`config.mk`:
```
export PLATFORM = asap7
export DESIGN_NAME = bmem_line_adapter
export DESIGN_NICKNAME = d
export VERILOG_FILES = /design/src/rtl/bmem_adapter_pkg.sv /design/src/rtl/bmem_line_adapter_rr_arb2.sv /design/src/rtl/bmem_line_adapter.sv
export SDC_FILE = /design/constraint.sdc
export NUM_CORES = 2
export LEC_CHECK = 0
export BUFFER_PORTS_ARGS = -buffer_cell BUFx2_ASAP7_75t_R
export CORE_MARGIN = 1.5
export CORE_UTILIZATION = 45
export CORNER = BC
export DETAILED_ROUTE_END_ITERATION = 6
export PLACE_DENSITY = 0.7
export SETUP_SLACK_MARGIN = 40.0
export SKIP_CTS_REPAIR_TIMING = 1
export SLEW_MARGIN = 15
export SYNTH_ARGS = -nofsm -noshare
export SYNTH_HDL_FRONTEND = slang
export SYNTH_SLANG_ARGS = --single-unit
```
`constraint.sdc`:
```
# times in ps, capacitances in fF
create_clock -name clk -period 585 [get_ports clk]
set_input_delay 117 -clock clk [delete_from_list [all_inputs] [get_ports clk]]
set_output_delay 117 -clock clk [all_outputs]
set_load 2 [all_outputs]
```
`src/rtl/bmem_adapter_pkg.sv`:
```
// Shared types and constants for the cache-line to banked-memory adapter.
package bmem_adapter_pkg;

    typedef enum logic [2:0] {
        IDLE,
        RD_CMD,
        RD_BEAT,
        WR_BEAT,
        RESP
    } state_e;

    typedef enum logic {
        CL_I = 1'b0,
        CL_D = 1'b1
    } client_e;

    localparam int unsigned BEATS      = 4;
    localparam int unsigned BEAT_IDX_W = $clog2(BEATS);
    localparam int unsigned LINE_OFS_W = 5;

endpackage

```
`src/rtl/bmem_line_adapter_rr_arb2.sv`:
```
// Two-requester round-robin arbiter: on contention the grant goes to the
// client that was not granted last; rr_last only moves when a grant is taken.
module rr_arb2
    import bmem_adapter_pkg::*;
(
    input  logic    clk,
    input  logic    rst,
    input  logic    req_i,
    input  logic    req_d,
    input  logic    take,
    output logic    gnt_valid,
    output client_e gnt
);

    client_e rr_last_q;
    client_e rr_last_d;

    always_comb begin
        gnt_valid = req_i | req_d;
        if (req_i && req_d) begin
            if (rr_last_q == CL_I) gnt = CL_D;
            else                   gnt = CL_I;
        end else if (req_d) begin
            gnt = CL_D;
        end else begin
            gnt = CL_I;
        end
        rr_last_d = rr_last_q;
        if (take && gnt_valid) rr_last_d = gnt;
    end

    always_ff @(posedge clk) begin
        if (!rst) rr_last_q <= CL_I;
        else      rr_last_q <= rr_last_d;
    end

endmodule

```
`src/rtl/bmem_line_adapter.sv`:
```
// Arbitrates I/D cache line requests onto the banked-memory port, splitting
// each line into 64-bit beats and reassembling read beats into a line.
module bmem_line_adapter
    import bmem_adapter_pkg::*;
#(
    parameter int unsigned ADDR_W = 32,
    parameter int unsigned LINE_W = 256,
    parameter int unsigned BEAT_W = 64
) (
    input  logic              clk,
    input  logic              rst,
    input  logic [ADDR_W-1:0] i_addr,
    input  logic              i_read,
    output logic [LINE_W-1:0] i_rdata,
    output logic              i_resp,
    input  logic [ADDR_W-1:0] d_addr,
    input  logic              d_read,
    input  logic              d_write,
    input  logic [LINE_W-1:0] d_wdata,
    output logic [LINE_W-1:0] d_rdata,
    output logic              d_resp,
    output logic [ADDR_W-1:0] bmem_addr,
    output logic              bmem_read,
    output logic              bmem_write,
    output logic [BEAT_W-1:0] bmem_wdata,
    input  logic              bmem_ready,
    input  logic [ADDR_W-1:0] bmem_raddr,
    input  logic [BEAT_W-1:0] bmem_rdata,
    input  logic              bmem_rvalid,
    output logic              err
);

    localparam logic [ADDR_W-1:0]     OFS_MASK  = ADDR_W'((1 << LINE_OFS_W) - 1);
    localparam logic [BEAT_IDX_W-1:0] LAST_BEAT = BEAT_IDX_W'(BEATS - 1);

    state_e                state_q,   state_d;
    client_e               gnt_q,     gnt_d;
    logic [ADDR_W-1:0]     addr_q,    addr_d;
    logic [LINE_W-1:0]     wdata_q,   wdata_d;
    logic [BEAT_IDX_W-1:0] beat_q,    beat_d;
    logic [LINE_W-1:0]     i_rdata_q, i_rdata_d;
    logic [LINE_W-1:0]     d_rdata_q, d_rdata_d;
    logic                  err_q,     err_d;
    logic                  fresh_q,   fresh_d;

    logic    arb_valid;
    client_e arb_gnt;

    rr_arb2 u_arb (
        .clk      (clk),
        .rst      (rst),
        .req_i    (i_read),
        .req_d    (d_read | d_write),
        .take     (state_q == IDLE),
        .gnt_valid(arb_valid),
        .gnt      (arb_gnt)
    );

    always_comb begin
        state_d   = state_q;
        gnt_d     = gnt_q;
        addr_d    = addr_q;
        wdata_d   = wdata_q;
        beat_d    = beat_q;
        i_rdata_d = i_rdata_q;
        d_rdata_d = d_rdata_q;
        err_d     = err_q;
        fresh_d   = fresh_q;

        case (state_q)
            IDLE: begin
                // Beats trailing a reset-aborted read are expected; only flag once a grant has happened.
                if (bmem_rvalid && !fresh_q) err_d = 1'b1;
                if (arb_valid) begin
                    gnt_d   = arb_gnt;
                    beat_d  = '0;
                    fresh_d = 1'b0;
                    addr_d  = ((arb_gnt == CL_D) ? d_addr : i_addr) & ~OFS_MASK;
                    if (arb_gnt == CL_D && d_write) begin
                        wdata_d = d_wdata;
                        state_d = WR_BEAT;
                        if (d_read) err_d = 1'b1;
                    end else begin
                        state_d = RD_CMD;
                    end
                end
            end
            RD_CMD: begin
                if (bmem_rvalid) err_d = 1'b1;
                if (bmem_ready) state_d = RD_BEAT;
            end
            RD_BEAT: begin
                if (bmem_rvalid) begin
                    if (bmem_raddr == addr_q) begin
                        if (gnt_q == CL_I) i_rdata_d[int'(beat_q)*BEAT_W +: BEAT_W] = bmem_rdata;
                        else               d_rdata_d[int'(beat_q)*BEAT_W +: BEAT_W] = bmem_rdata;
                        if (beat_q == LAST_BEAT) state_d = RESP;
                        else                     beat_d  = beat_q + BEAT_IDX_W'(1);
                    end else begin
                        err_d = 1'b1;
                    end
                end
            end
            WR_BEAT: begin
                if (bmem_rvalid) err_d = 1'b1;
                if (bmem_ready) begin
                    if (beat_q == LAST_BEAT) state_d = RESP;
                    else                     beat_d  = beat_q + BEAT_IDX_W'(1);
                end
            end
            RESP: begin
                if (bmem_rvalid) err_d = 1'b1;
                state_d = IDLE;
            end
            default: state_d = IDLE;
        endcase
    end

    always_ff @(posedge clk) begin
        if (!rst) begin
            state_q   <= IDLE;
            gnt_q     <= CL_I;
            addr_q    <= '0;
            wdata_q   <= '0;
            beat_q    <= '0;
            i_rdata_q <= '0;
            d_rdata_q <= '0;
            err_q     <= 1'b0;
            fresh_q   <= 1'b1;
        end else begin
            state_q   <= state_d;
            gnt_q     <= gnt_d;
            addr_q    <= addr_d;
            wdata_q   <= wdata_d;
            beat_q    <= beat_d;
            i_rdata_q <= i_rdata_d;
            d_rdata_q <= d_rdata_d;
            err_q     <= err_d;
            fresh_q   <= fresh_d;
        end
    end

    assign bmem_read  = (state_q == RD_CMD);
    assign bmem_write = (state_q == WR_BEAT);
    assign bmem_addr  = (bmem_read || bmem_write) ? addr_q : '0;
    assign bmem_wdata = bmem_write ? wdata_q[int'(beat_q)*BEAT_W +: BEAT_W] : '0;
    assign i_resp     = (state_q == RESP) && (gnt_q == CL_I);
    assign d_resp     = (state_q == RESP) && (gnt_q == CL_D);
    assign i_rdata    = i_rdata_q;
    assign d_rdata    = d_rdata_q;
    assign err        = err_q;

endmodule

```
# ---- Yosys cells after proc, flatten, opt, wreduce, memory -nomap -nowiden
# Index checks and enable logic that the tools add are counted.
dict set report totals {
  output_inout_bits 613
  regBits 804
  elab_cells 80
}
dict set report classes {
  n_shift 3
  addsub 2
  n_eq_ne 13
  muxes 30
  reduce_logical 19
  bitwise 3
}
# operator n
set ops {}
lappend ops {{256-bit bitwise mux} 2}
lappend ops {{64-bit by 34-bit variable shift with 256-bit output (first input constant)} 1}
lappend ops {{256-bit by 9-bit indexed part select with 64-bit output} 1}
lappend ops {{64-bit by 34-bit indexed part select with 256-bit output} 1}
lappend ops {{32-bit 2-to-1 mux} 2}
lappend ops {{64-bit 2-to-1 mux} 1}
lappend ops {{8-bit negator with 34-bit output} 1}
lappend ops {{32-bit equality test} 1}
lappend ops {{3-bit 2-to-1 mux} 6}
lappend ops {{2-bit 2-to-1 mux} 6}
lappend ops {{3-bit one-hot mux with 4 select lines} 1}
lappend ops {{4-bit AND reduction} 3}
lappend ops {{1-bit 2-to-1 mux} 10}
lappend ops {{5-bit AND reduction} 2}
lappend ops {{2-bit != test (second input constant)} 4}
lappend ops {{3-bit by 2-bit equality test with 1-bit output (second input constant)} 2}
lappend ops {{1-bit logical AND} 6}
lappend ops {{2-bit by 1-bit != test with 1-bit output (second input constant)} 3}
lappend ops {{2-bit one-hot mux with 3 select lines} 1}
lappend ops {{3-bit nonzero test} 2}
lappend ops {{3-bit by 1-bit equality test with 1-bit output (second input constant)} 1}
lappend ops {{3-bit equality test (second input constant)} 1}
lappend ops {{3-bit logical NOT} 1}
lappend ops {{1-bit one-hot mux with 3 select lines} 1}
lappend ops {{9 further kinds} 10}

# ---- Depth between registers and ports, before layout
dict set report depth {
  ltp_word 7
  mapped_depth 9
  mapped_depth_nobuf 6
}

# ---- By module
# A second synthesis with hierarchy kept.
dict set report unflattened {
  hier_cells 3894
  area_unflattened_um2 512.064
}
# module seq_area_each_um2 cells_per_inst area_each_um2 n_inst
set modules_own_cells {}
lappend modules_own_cells {bmem_line_adapter 234.155 3887 511.233 1}
lappend modules_own_cells {rr_arb2 0.292 7 0.831 1}

# ---- Worst setup path before layout
# No wires, ideal clock.
dict set report synth_path {
  path_kind {input to register}
  start {input bmem_raddr[31]}
  end {register d_rdata_q[100] (netlist: d_rdata[100])}
  path_stages 8
  arrival_ps 318.6
  slack_ps 251.2
  path_buffers 2
  cell_sequence {XNOR2x2 OR5x1 OR5x1 OR5x1 BUFx12f BUFx12f NAND2x1 OA211x2}
}
dict set report synth_between {
  elab_chain_cells 2
}
# item line_no
set synth_lines {}
lappend synth_lines {{start: declaration} bmem_line_adapter.sv:27} ;# input logic [ADDR_W-1:0] bmem_raddr,
lappend synth_lines {{32-bit equality test} bmem_line_adapter.sv:94} ;# if (bmem_raddr == addr_q) begin
lappend synth_lines {{4-bit AND reduction (no source line)} -}
lappend synth_lines {{end signal: assignment} bmem_line_adapter.sv:137} ;# d_rdata_q <= d_rdata_d;
lappend synth_lines {{end: declaration} bmem_line_adapter.sv:42} ;# logic [LINE_W-1:0] d_rdata_q, d_rdata_d;
# No other way between the ends.
# A chain may end at the register's enable or synchronous reset.

# ---- Final worst setup path
dict set report layout_path {
  start {register beat_q[0]}
  end {output bmem_wdata[27]}
}
dict set report layout_between {
  elab_chain_cells 2
}
# item line_no
set layout_lines {}
lappend layout_lines {{start: declaration} bmem_line_adapter.sv:40} ;# logic [BEAT_IDX_W-1:0] beat_q, beat_d;
lappend layout_lines {{start signal: assignment} bmem_line_adapter.sv:135} ;# beat_q <= beat_d;
lappend layout_lines {{256-bit by 9-bit indexed part select with 64-bit output} bmem_line_adapter.sv:146} ;# assign bmem_wdata = bmem_write ? wdata_q[int'(beat_q)*BEAT_W +: BEAT_W] : '0;
lappend layout_lines {{64-bit 2-to-1 mux} bmem_line_adapter.sv:146}
lappend layout_lines {{end: declaration} bmem_line_adapter.sv:25} ;# output logic [BEAT_W-1:0] bmem_wdata,
# No other way between the ends.

==> results by stage <==
Status:
- The flow ran to the end, and the final reports show no timing, DRC or antenna violations.

Detailed routing:
- The wire length the detailed router placed on M2 is 5.412 mm.
- The wire length reported by the detailed router is 15.67 mm.
- The average vias per placed instance is 7.787.
- The detailed-routed wire length on M4 is 2.432 mm.
- The average routed wire per standard cell is 3.099 um.
- The number of nets with antenna violations after detailed routing is 0.
- The detailed router's first-iteration violation count is 1102.
- The number of vias after detailed routing is 39370.
- The count of unresolved DRC violations after routing is 0.
- Summed over all nets, wire length on M3 after detailed routing comes to 6.848 mm.
- The first TritonRoute pass finished after 5 iterations.

Yosys:
- DFFHQNx1 takes more of the synthesized area than any other cell.
- For this run, the leading register cell type out of synthesis is DFFHQNx1.
- The area of the mapped netlist is 516.0 um2.
- The cell count after synthesis is 3904.
- The sequential-to-total area share from yosys stat is 0.4538.
- The mean instance size in the synthesized netlist is 0.1322 um2.
- The number of distinct library cell variants in the gate-level netlist after synthesis is 29.
- After synthesis the netlist holds a flip-flop and latch count of 803.
- By count the netlist is led by OA211x2, DFFHQNx1, NAND2x1.
- After synthesis, the cell types taking the most area are DFFHQNx1, OA211x2, NAND2x1.
- The share of synthesized area in the top cell type comes to 0.4538.
- The share of flip-flops with an asynchronous set or reset is 0.
- The most common cell in the netlist is OA211x2.
- The synthesis warning total is 1.

Timing:
- At the pin with the least slew margin, the transition time is 240.9 ps.
- The highest achievable clock rate is 2124 MHz.
- For the finished layout, the period the worst path requires is 470.8 ps.
- Setup repair after global routing left no endpoint under its margin.
- Setup violations remaining at the end of the flow were counted as 0.
- After layout, the worst setup slack is 114.2 ps.
- The accumulated negative setup slack is 0 ps.
- The number of failing hold endpoints at the final stage came to 0.
- The worst clock skew is 11.09 ps.
- The max-slew headroom at the worst pin is 0.2471.
- The part of the cycle the worst path needs is 0.8048.
- The number of slew-limit violations in the final report came to 0.

Placed design:
- The placed instance count is 4980.
- Before CTS, the worst setup slack after placement is 148.8 ps.
- The area of placed instances is 569.9 um2.
- The congestion estimate from routability-driven global placement came to 0.6045.
- The HPWL after detailed placement is 11.77 mm.
- The count of input and output buffers is 1020.

Die:
- In this run the count of I/O pins placed on the die edge is 1036.
- The width of the die is 36.86 um.
- The die span in y is 36.86 um.
- The starting utilization of the core area is 0.4559.
- The initialized floorplan defines 124 standard-cell rows.
- The die covers 0.001359 mm2.
- The total core area is 0.001132 mm2.

Setup path:
- Along the worst path, the maximum fanout reaches 57.
- The worst setup path is captured at a primary output.
- STA puts the critical path data arrival time at 354 ps.
- At the worst endpoint, the required time is 468 ps.
- STA classifies the critical path startpoint as a flop.
- The path type of the worst setup path is flop to primary output.

Final layout:
- The number of fill cells is 5962.
- The summed area of non-filler cells in the final layout is 588.2 um2.
- The final antenna diode count is 0.
- Once layout is complete, the cells apart from fillers number 5056.
- For this run, the post-layout net count is 5136.
- The final cell utilization of the core is 0.5197.
- The synthesis-to-finish area growth is 13.99%.
- In the final layout, the share of cells above drive strength 1 is 0.4957.

CTS:
- The TritonCTS clock tree is built.
- The clock net sink count is 803.
- In this run the clock root is driven by a BUFx8.
- The H-tree depth reported by CTS is 2.
- The clock passes through at most 3 buffers.
- After clock tree synthesis, the clock-pin slew on the worst setup and hold paths is 16 ps.
- Clock latency on the worst-skew pair, taken at its later pin, is 81 ps.
- The TritonCTS buffer count is 41.

Power and ir drop:
- The worst IR drop on VDD is 3.638 mV.
- The leakage power is 392.1 nW.
- Dividing total power by cell area gives a power density of 9787 mW/mm2.

Run:
- Across the run, the number of max-cap violations was 0.

Global route:
- In the global route stage, overall resource usage came out at 0.1310.
- The via count of the first global-routing pass is 33770.
- The first global-routing pass estimated 21.89 mm of wire.
- The pin count of the biggest net entering global routing is 233.
- Global routing finished with a remaining overflow of 0.

Worst hold path:
- The worst min-delay path class is flop to flop.
==> final cells by class <==
class	instances	area (um2)	area share
Sequential cell	803	234.2	0.3982
Multi-Input combinational cell	2115	216.0	0.3673
Timing Repair Buffer	1091	82.01	0.1394
Inverter	656	28.69	0.04879
Clock buffer	63	16.34	0.02779
Tap cell	311	9.069	0.01542
Clock inverter	12	1.589	0.002702
Tie cell	5	0.2187	0.0003718
==> registers in the layout (all words and copies together), names as in the netlist <==
name and flops:
addr_q 27, d_rdata 256, beat_q 2, i_rdata 256
fresh_q 1, err 1, u_arb.rr_last_q 1, state_q 3
wdata_q 256
==> metal layers <==
metal	track usage	vias up	part of all wire
M7	0	-	0
M6	0	0	0.00070
M5	0.04663	16	0.062
M4	0.06746	671	0.16
M3	0.2418	3036	0.44
M2	0.2904	21200	0.35
M1	-	14450	-
==> stage by stage <==
step	power (mW)	hold slack [ps]
finish	5.756	36.53
global route	5.888	37.10
CTS	5.746	35.97
detailed placement	4.248	35.91
global placement	4.240	35.61
floorplan	4.016	33.53
==> worst max-delay path: stages (launching register included) <==
cell,delay [ps]
DFFHQNx3,87
BUFx6f,43
NAND2x1,24
OA211x2,22
OA21x2,17
BUFx2,16
==> cells by family (layout without fill, tap and decap cells) <==
| group | after synthesis | count (layout) | synth area share |
|---|---|---|---|
| compound gates | 1041 | 1041 | 0.2320 |
| flops | 803 | 803 | 0.4538 |
| xor+xnor | 19 | 19 | 0.005906 |
| simple gates | 1055 | 1055 | 0.1803 |
| buf+inv | 985 | 1822 | 0.1279 |
| other cells | 1 | 5 | 0.00008477 |
==> worst paths after layout <==
path / start / end / slack, ps / cells after the start
min reg2reg: fresh_q / fresh_q / 37 / 1
min: fresh_q / fresh_q / 37 / 1
max: beat_q[0] / bmem_wdata[27] / 114 / 5
max reg2reg: addr_q[7] / i_rdata[73] / 190 / 7
==> where the power goes <==
| part | total [mW] | switching [mW] | internal (mW) |
|---|---|---|---|
| Sequential | 2.70 | 0.192 | 2.51 |
| Combinational | 1.50 | 0.724 | 0.775 |
| Clock | 1.56 | 0.760 | 0.799 |
==> layout by cell type (no fill, tap or decap), types with 9 or more instances in the layout <==
cell,instances
NOR2x1,36
BUFx2,1026
OA211x2,926
OR2x2,129
XNOR2x2,17
OR3x1,14
AND2x2,34
OR4x1,11
DFFHQNx1,802
BUFx3,51
AND3x1,9
BUFx6f,19
OA21x2,65
AO21x1,37
NAND2x1,802
INVx1,656
BUFx16f,37
No activity file was read; power rests on OpenSTA's default activity.
